## config.mk

```make
export PLATFORM = ihp-sg13g2
export DESIGN_NAME = scan_chain_ctrl
export DESIGN_NICKNAME = d
export VERILOG_FILES = /design/src/rtl/scan_ctrl_pkg.sv /design/src/rtl/scan_shift_reg.sv /design/src/rtl/scan_chain_ctrl.sv
export SDC_FILE = /design/constraint.sdc
export NUM_CORES = 1
export LEC_CHECK = 0
export BUFFER_PORTS_ARGS = -buffer_cell sg13g2_buf_2
export CAP_MARGIN = 20
export CORE_MARGIN = 20
export CORE_UTILIZATION = 30
export DETAILED_ROUTE_END_ITERATION = 6
export PLACE_DENSITY = 0.53
export REMOVE_ABC_BUFFERS = 1
export SYNTH_ARGS = -nofsm -noshare
export SYNTH_HDL_FRONTEND = slang
export SYNTH_SLANG_ARGS = --single-unit
```

## constraint.sdc

```tcl
create_clock -name CK -period 2.5 [get_ports CK]
set_input_delay 0 -clock CK [delete_from_list [all_inputs] [get_ports CK]]
set_output_delay 0 -clock CK [all_outputs]
set_load 0.005 [all_outputs]
```

## src/rtl/scan_ctrl_pkg.sv

```systemverilog
// rtl/scan_ctrl_pkg.sv - shared state encoding and counter sizing for scan chain controllers
package scan_ctrl_pkg;

  typedef enum logic [1:0] {
    IDLE    = 2'd0,
    SHIFT   = 2'd1,
    CAPTURE = 2'd2,
    UNLOAD  = 2'd3
  } scan_state_e;

  function automatic int cnt_width(input int max_count);
    return $clog2(max_count + 1);
  endfunction

endpackage

```

## src/rtl/scan_shift_reg.sv

```systemverilog
// rtl/scan_shift_reg.sv - parallel-load, left-shifting serial register with parallel read
module scan_shift_reg #(
  parameter int W = 16
) (
  input  logic         clk,
  input  logic         resetn,
  input  logic         load,
  input  logic [W-1:0] load_data,
  input  logic         shift,
  input  logic         fill,
  output logic [W-1:0] q
);

  always_ff @(posedge clk) begin
    if (!resetn) begin
      q <= '0;
    end else if (load) begin
      q <= load_data;
    end else if (shift) begin
      q <= {q[W-2:0], fill};
    end
  end

endmodule

```

## src/rtl/scan_chain_ctrl.sv

```systemverilog
// rtl/scan_chain_ctrl.sv - scan test controller: pattern shift-in, capture, unload to parallel response
module scan_chain_ctrl
  import scan_ctrl_pkg::*;
#(
  parameter int CHAIN_LEN  = 16,
  parameter int CAP_CYCLES = 1
) (
  input  logic                 CK,
  input  logic                 RN,
  input  logic                 pat_valid,
  output logic                 pat_ready,
  input  logic [CHAIN_LEN-1:0] pat_data,
  output logic                 scan_input,
  output logic                 scan_enable,
  input  logic                 scan_output,
  output logic                 res_valid,
  input  logic                 res_ready,
  output logic [CHAIN_LEN-1:0] res_data,
  output logic                 busy
);

  localparam int CNT_W = cnt_width(CHAIN_LEN + CAP_CYCLES);
  localparam logic [CNT_W-1:0] SHIFT_LAST = CNT_W'(CHAIN_LEN - 1);
  localparam logic [CNT_W-1:0] CAP_LAST   = CNT_W'(CAP_CYCLES - 1);

  scan_state_e          state;
  logic [CNT_W-1:0]     cnt;
  logic                 pending;
  logic                 accept;
  logic                 last;
  logic                 in_shift;
  logic                 out_shift;
  logic [CHAIN_LEN-1:0] in_q;
  logic [CHAIN_LEN-1:0] out_q;
  logic                 unused_bits;

  always_comb begin
    pat_ready = 1'b0;
    case (state)
      IDLE:    pat_ready = !res_valid;
      CAPTURE: pat_ready = !res_valid && !pending;
      default: pat_ready = 1'b0;
    endcase
  end

  assign accept    = pat_valid && pat_ready;
  assign last      = (cnt == '0);
  assign busy      = (state != IDLE);
  assign in_shift  = (state == SHIFT) || (state == UNLOAD && pending);
  assign out_shift = (state == UNLOAD);

  // Only the two head bits of in_sr and the low bits of out_sr feed the FSM.
  assign unused_bits = ^{in_q, out_q[CHAIN_LEN-1]};

  scan_shift_reg #(.W(CHAIN_LEN)) in_sr (
    .clk       (CK),
    .resetn    (RN),
    .load      (accept),
    .load_data (pat_data),
    .shift     (in_shift),
    .fill      (1'b0),
    .q         (in_q)
  );

  scan_shift_reg #(.W(CHAIN_LEN)) out_sr (
    .clk       (CK),
    .resetn    (RN),
    .load      (1'b0),
    .load_data ('0),
    .shift     (out_shift),
    .fill      (scan_output),
    .q         (out_q)
  );

  // scan_input is pre-loaded one edge ahead so the pin carries the bit the chain samples next.
  always_ff @(posedge CK) begin
    if (!RN) begin
      state       <= IDLE;
      cnt         <= '0;
      pending     <= 1'b0;
      scan_enable <= 1'b0;
      scan_input  <= 1'b0;
      res_valid   <= 1'b0;
      res_data    <= '0;
    end else begin
      if (res_valid && res_ready) res_valid <= 1'b0;
      case (state)
        IDLE: begin
          if (accept) begin
            state       <= SHIFT;
            cnt         <= SHIFT_LAST;
            scan_enable <= 1'b1;
            scan_input  <= pat_data[CHAIN_LEN-1];
          end
        end
        SHIFT: begin
          if (last) begin
            state       <= CAPTURE;
            cnt         <= CAP_LAST;
            scan_enable <= 1'b0;
            scan_input  <= 1'b0;
          end else begin
            cnt        <= cnt - 1'b1;
            scan_input <= in_q[CHAIN_LEN-2];
          end
        end
        CAPTURE: begin
          if (accept) pending <= 1'b1;
          if (last) begin
            state       <= UNLOAD;
            cnt         <= SHIFT_LAST;
            scan_enable <= 1'b1;
            if (accept)       scan_input <= pat_data[CHAIN_LEN-1];
            else if (pending) scan_input <= in_q[CHAIN_LEN-1];
            else              scan_input <= 1'b0;
          end else begin
            cnt <= cnt - 1'b1;
          end
        end
        UNLOAD: begin
          if (last) begin
            // A still-unconsumed response is kept rather than overwritten.
            if (!res_valid || res_ready) begin
              res_valid <= 1'b1;
              res_data  <= {out_q[CHAIN_LEN-2:0], scan_output};
            end
            scan_enable <= 1'b0;
            scan_input  <= 1'b0;
            if (pending) begin
              state   <= CAPTURE;
              cnt     <= CAP_LAST;
              pending <= 1'b0;
            end else begin
              state <= IDLE;
            end
          end else begin
            cnt        <= cnt - 1'b1;
            scan_input <= pending ? in_q[CHAIN_LEN-2] : 1'b0;
          end
        end
        default: state <= IDLE;
      endcase
    end
  end

endmodule

```

==> results of run 1 <==
==> power breakdown <==
part | internal (mW) | total [mW] | switching, mW
registers | 1.30 | 1.33 | 0.0292
logic | 0.105 | 0.236 | 0.131
clock network | 0.490 | 0.768 | 0.278
total | 1.90 | 2.34 | 0.438
==> critical path, cell delays in order, from the launching register on <==
cell and delay (ps):
dfrbpq_1 230, or4_1 280, nor4_2 330, buf_2 230, buf_1 180, nand2b_1 110, a21oi_2 50
==> per-stage QoR <==
stage,std cells,area [um2]
final,456,6760
after global routing,456,6760
after CTS,456,6760
after detailed placement,413,6020
after global placement,413,6020
after floorplan,343,5440
==> cell type report <==
class / instances / area [um2]
multi-input cells: 219 / 2180
tie cells: 57 / 414
repair buffers: 89 / 894
clock buffers: 17 / 392
fillers: 1089 / 10200
inverters: 10 / 54.4
flip-flops and latches: 57 / 2790
clock inverters: 7 / 38.1
==> synth_stat cells <==
| cell type | instances |
|---|---|
| dfrbpq_1 | 57 |
| nand2_1 | 44 |
| a21oi_1 | 28 |
| nor2_1 | 19 |
| nand2b_1 | 18 |
| a221oi_1 | 17 |
| buf_1 | 15 |
| nor3_1 | 15 |
| and3_1 | 14 |
| nand2_2 | 12 |
| a21oi_2 | 11 |
| inv_1 | 10 |
| nand3_1 | 6 |
| nor2b_1 | 5 |
| a22oi_1 | 4 |
| and2_1 | 4 |
| nand4_1 | 4 |
| buf_8 | 3 |
| nor4_1 | 3 |
| o21ai_1 | 3 |
| or2_1 | 3 |
| a21o_1 | 2 |
| buf_2 | 2 |
| or4_1 | 2 |
| buf_4 | 1 |
| mux2_1 | 1 |
| mux2_2 | 1 |
| nand3b_1 | 1 |
| nor4_2 | 1 |
| or3_2 | 1 |
| tiehi | 1 |
==> flip-flops by register name (all words and copies together), names as in the netlist <==
name         count
cnt              5
res_valid        1
pending          1
res_data        16
scan_input       1
out_sr.q        15
scan_enable      1
in_sr.q         16
state            1
==> per-layer routing <==
| layer | GRT usage, % | part of all wire, % | wire length, um | vias up |
|---|---|---|---|---|
| Metal2 | 12.0 | 54 | 5370 | 1093 |
| Metal4 | 0 | 1.4 | 137 | 2 |
| Metal1 | - | - | - | 1355 |
| Metal3 | 8.05 | 45 | 4480 | 24 |
| Metal5 | 0 | 0.070 | 7 | - |
==> worst min path at each step <==
stage / from / to / slack, ps
final: pat_valid / in_sr.q[0]$_SDFFE_PN0P_ / 40
after global routing: pat_valid / in_sr.q[0]$_SDFFE_PN0P_ / 60
after CTS: pat_valid / in_sr.q[0]$_SDFFE_PN0P_ / 20
after detailed placement: scan_output / res_data[0]$_SDFFE_PN0P_ / 190
after global placement: scan_output / out_sr.q[0]$_SDFFE_PN0P_ / 190
after floorplan: RN / state[1]$_SDFFE_PN0P_ / 90
==> cells by family after synthesis <==
group           synth area share (%)
buf+inv                         5.09
mux                            0.727
flops                           53.3
simple gates                    26.4
compound gates                  14.4
other cells                    0.138
==> metrics, run 1 <==
DRT iter0 DRCs around 140; DRT Pass-1 Iters 4; vias in the first global route between 2000 and 3000; CP startpoint cnt[0]$_SDFFE_PN0P_; max-fanout violation count 1; Synth Warn # 1; Tot Pwr 2.34 mW; pin count of the biggest net entering global routing 17; WL final 9.99 mm; setup bufs post-CTS 0; Core ar. about 17000 um2; clock insertion delay at the later pin of the skew report 330 ps; Hold Crit Depth 5; crit path capture type flip-flop; Longest Clk Path Bufs 2; max-cap violation count 0; Setup crit start kind flip-flop; Nets approximately 470; final core utilization between 30 and 40%; Synth top area share between 50 and 60%; CTS tree done; share of layout cells above drive strength 1 approximately a fifth; post-cts sizing count 0; CP Class flip-flop to flip-flop; placed wire-length estimate about 7.5 mm; Starting Density 30.9%; H-Tree Depth 4; overall routing resource usage 4.90%; Pwr per Cell Area ~350 nW/um2; synth top area cells dfrbpq_1 (53%), nand2_1 (6.1%), a21oi_1 (4.8%); final worst-path cycle share 61.7%; Inserted Clock Buffers 17; Area Overhead vs Synth 29.0%; leakage ~670 nW; failing checks max-fanout violations; Worst Setup EP res_data[8]$_SDFFE_PN0P_; crit path DAT around 1800 ps; first-pass GRT wire length 16.2 mm; worst slack at placement 951 ps; Post-Synthesis Cells 308; r2r worst-path depth 6; Crit Reg-Reg Startpoint cnt[0]$_SDFFE_PN0P_; row cnt 34; post-synth top area cell dfrbpq_1; syn avg cell area around 17 um2; Setup TNS Final 0 ps; Clock Skew between 3 and 4 ps; Req. time, crit path roughly 2700 ps; worst slew pin tran approximately 470 ps; Worst-path clk slew ~30 ps; outcome finished with violations; Seq/Total Area, Yosys roughly 53%; Final Critical Period between 1500 and 2000 ps; PortBufs approximately 40; Final Max Tran Viols 0; Hold Crit Class input pin to flip-flop; Worst Path Max Fanout 8; post-route worst setup slack 957 ps; Max rail drop VDD ~19 mV; Ports 42; Clock Sinks 57; normalized max-slew margin about four fifths; GPL Wtd Cong approximately 0.48; setup violators final 0; commonest non-fill, non-tap cells in the layout dfrbpq_1 (57), tiehi (57), nand2_1 (44); Post-DRT Antenna Nets 0; Hold Vio Cnt, Final 0; Yosys reg bits 57; die area just under 30000 um2; CTS Root Cell buf_4; mapped cell area between 5000 and 6000 um2; # DRC 0; FMAX around 0.65 GHz; DR vias between 2000 and 2500; Die X 172 um; GRT Residual Overflow 0; Reg-to-Reg End res_data[8]$_SDFFE_PN0P_; initial antenna violation count 0; die height approximately 170 um; Distinct cells, synth 31; routed len/inst around 22 um; R2R Setup Slk between 900 and 1000 ps; RSZ-0062 raised after global routing no; diodes inserted 0; Post-CTS Hold Buffers 19; WHS 35.8 ps; tapcells inserted 0; drt via density 5.43
Power figures use the tool's default switching activity.
==> inputs of run 2 (changes only) <==
==> constraint.sdc (replaced) <==
create_clock -name CK -period 1.54 [get_ports CK]
set_input_delay 0 -clock CK [delete_from_list [all_inputs] [get_ports CK]]
set_output_delay 0 -clock CK [all_outputs]
set_load 0.005 [all_outputs]
==> run 2 against run 1 <==
Effect of this change:
- the flow still finishes with violations (max-fanout violations)
- non-clock buffer count grew 3
- sequential share of layout area is 0.38 points lower
- die area stayed put
- sequential cell count unchanged
- sequential power is 62% higher
- global-route usage about the same
- via count fell by 1.4%
- fmax grew 20%
- clock power grew 60%
- power increased by 62%
- critical path type unchanged
==> metrics, run 2 (same netlist as run 1, synthesis figures left out) <==
outcome finished with violations; failing checks max-fanout violations; row cnt 34 (unchanged); WL final 9.99 mm (about the same); first-pass GRT wire length 16.2 mm (+0.27%); Max rail drop VDD 9.60 mV (-49%); FMAX 0.777 GHz (+20%); overall routing resource usage 4.90% (+0.0068 points); max-fanout violation count 1 (unchanged); Hold Vio Cnt, Final 0 (unchanged); worst slew pin tran 402 ps (-64.0 ps); Worst Path Max Fanout 8 (unchanged); max-cap violation count 0 (unchanged); post-route worst setup slack 253 ps (-704 ps); setup violators final 0 (unchanged); DRT iter0 DRCs 130 (-7.8%); Core ar. 17000 um2 (unchanged); diodes inserted 0 (unchanged); vias in the first global route 2642 (-0.97%); crit path capture type flip-flop; routed len/inst 21.8 um (-0.62%); Pwr per Cell Area 554 nW/um2 (+60%); normalized max-slew margin 84.0% (+2.6 points); GR Util Metal3 7.72% (-0.34 points); Area Overhead vs Synth 30.2%; Final Critical Period 1290 ps (-256 ps); leakage 659 nW (-1.1%); Setup crit start kind flip-flop; Final Max Tran Viols 0 (unchanged); commonest non-fill, non-tap cells in the layout dfrbpq_1 (57), tiehi (57), nand2_1 (44); H-Tree Depth 4 (unchanged); die height 172 um (unchanged); DRT Pass-1 Iters 4 (unchanged); Metal4 GRT Util 0% (unchanged); Req. time, crit path 1740 ps (-960 ps); GPL Wtd Cong 0.479 (about the same); Inserted Clock Buffers 17 (unchanged); post-cts sizing count 0 (unchanged); Clock Skew 3.63 ps (+0.123 ps); share of layout cells above drive strength 1 19.4% (+0.75 points); placed wire-length estimate 7.59 mm (+1.6%); DR vias 2440 (-1.4%); Longest Clk Path Bufs 2 (unchanged); WL Metal4 242 um (+77%); GRT Residual Overflow 0 (unchanged); Starting Density 30.9% (unchanged); Nets 475 (+0.64%); Die X 172 um (unchanged); worst slack at placement 265 ps (-686 ps); Fillers 1109 (+1.8%); initial antenna violation count 0 (unchanged); tapcells inserted 0 (unchanged); Hold Crit Class input pin to flip-flop; final worst-path cycle share 83.6% (+22 points); Ports 42 (unchanged); CP Class flip-flop to flip-flop; Most Crowded Layer GR Metal2; RSZ-0062 raised after global routing no; CTS Root Cell buf_4; die area 29700 um2 (unchanged); largest registers in_sr.q x16, res_data x16, out_sr.q x15; pin count of the biggest net entering global routing 17 (unchanged); CTS tree done; Clock Sinks 57 (unchanged); Post-DRT Antenna Nets 0 (unchanged); clock insertion delay at the later pin of the skew report 330 ps (about the same); GR Metal2 Demand/Resource 12.4% (+0.47 points); DR WL Metal3 4.31 mm (-3.7%); Metal2 wire length 5.44 mm (+1.4%); # DRC 0 (unchanged); drt via density 5.32 (-2.0%); crit path DAT 1490 ps (-260 ps); PortBufs 41 (unchanged); Worst-path clk slew 30 ps (about the same); final core utilization 40.2% (+0.37 points)
==> run 2: where the power goes <==
group	internal [mW]	switching (mW)	total (mW)
combinational	0.174	0.212	0.386
clock	0.794	0.438	1.23
sequential	2.12	0.0484	2.16
==> run 2: layer usage <==
layer	vias to the layer above	share of wire [%]
Metal5	-	0
Metal3	36	43
Metal1	1363	-
Metal4	0	2.4
Metal2	1041	54
==> run 2: final timing paths <==
kind                              from                        end  slack [ps]  cells past startpoint
max                cnt[0]$_SDFFE_PN0P_   res_data[3]$_SDFFE_PN0P_         250                      6
min                          pat_valid    in_sr.q[0]$_SDFFE_PN0P_          30                      5
max reg2reg        cnt[0]$_SDFFE_PN0P_   res_data[3]$_SDFFE_PN0P_         250                      6
min reg2reg  out_sr.q[14]$_SDFFE_PN0P_  res_data[15]$_SDFFE_PN0P_         300                      2
==> run 2: what timing repair did <==
action,in CTS,in global routing
endpoints found under the setup margin,0,0
hold endpoints to repair,27,0
hold buffers,19,0
setup buffers,0,0
==> run 2: final cells by class <==
type	instances	area [um2]	area share, %
Clock buffer	17	392	5.74
Clock inverter	7	38.1	0.558
Inverter	10	54.4	0.797
Multi-Input combinational cell	219	2180	31.9
Sequential cell	57	2790	40.9
Tie cell	57	414	6.06
Timing Repair Buffer	92	958	14.0
==> run 2: through the flow <==
step	instances	setup TNS [ps]	hold WS, ps	area (um2)	power, mW
6_report	459	0	33.0	6830	3.78
5_1_grt	459	0	34.8	6830	3.94
2_1_floorplan	343	-6260	87.1	5440	2.40
4_1_cts	459	0	17.2	6830	3.82
3_3_place_gp	416	0	188	6090	2.54
3_5_place_dp	416	0	190	6090	2.54
==> run 2: critical path, cell delays in order (launching register included) <==
cell and delay (ps):
dfrbpq_1 230, or4_1 300, nor4_2 210, buf_4 190
buf_8 100, nand2b_1 80, a21oi_2 60
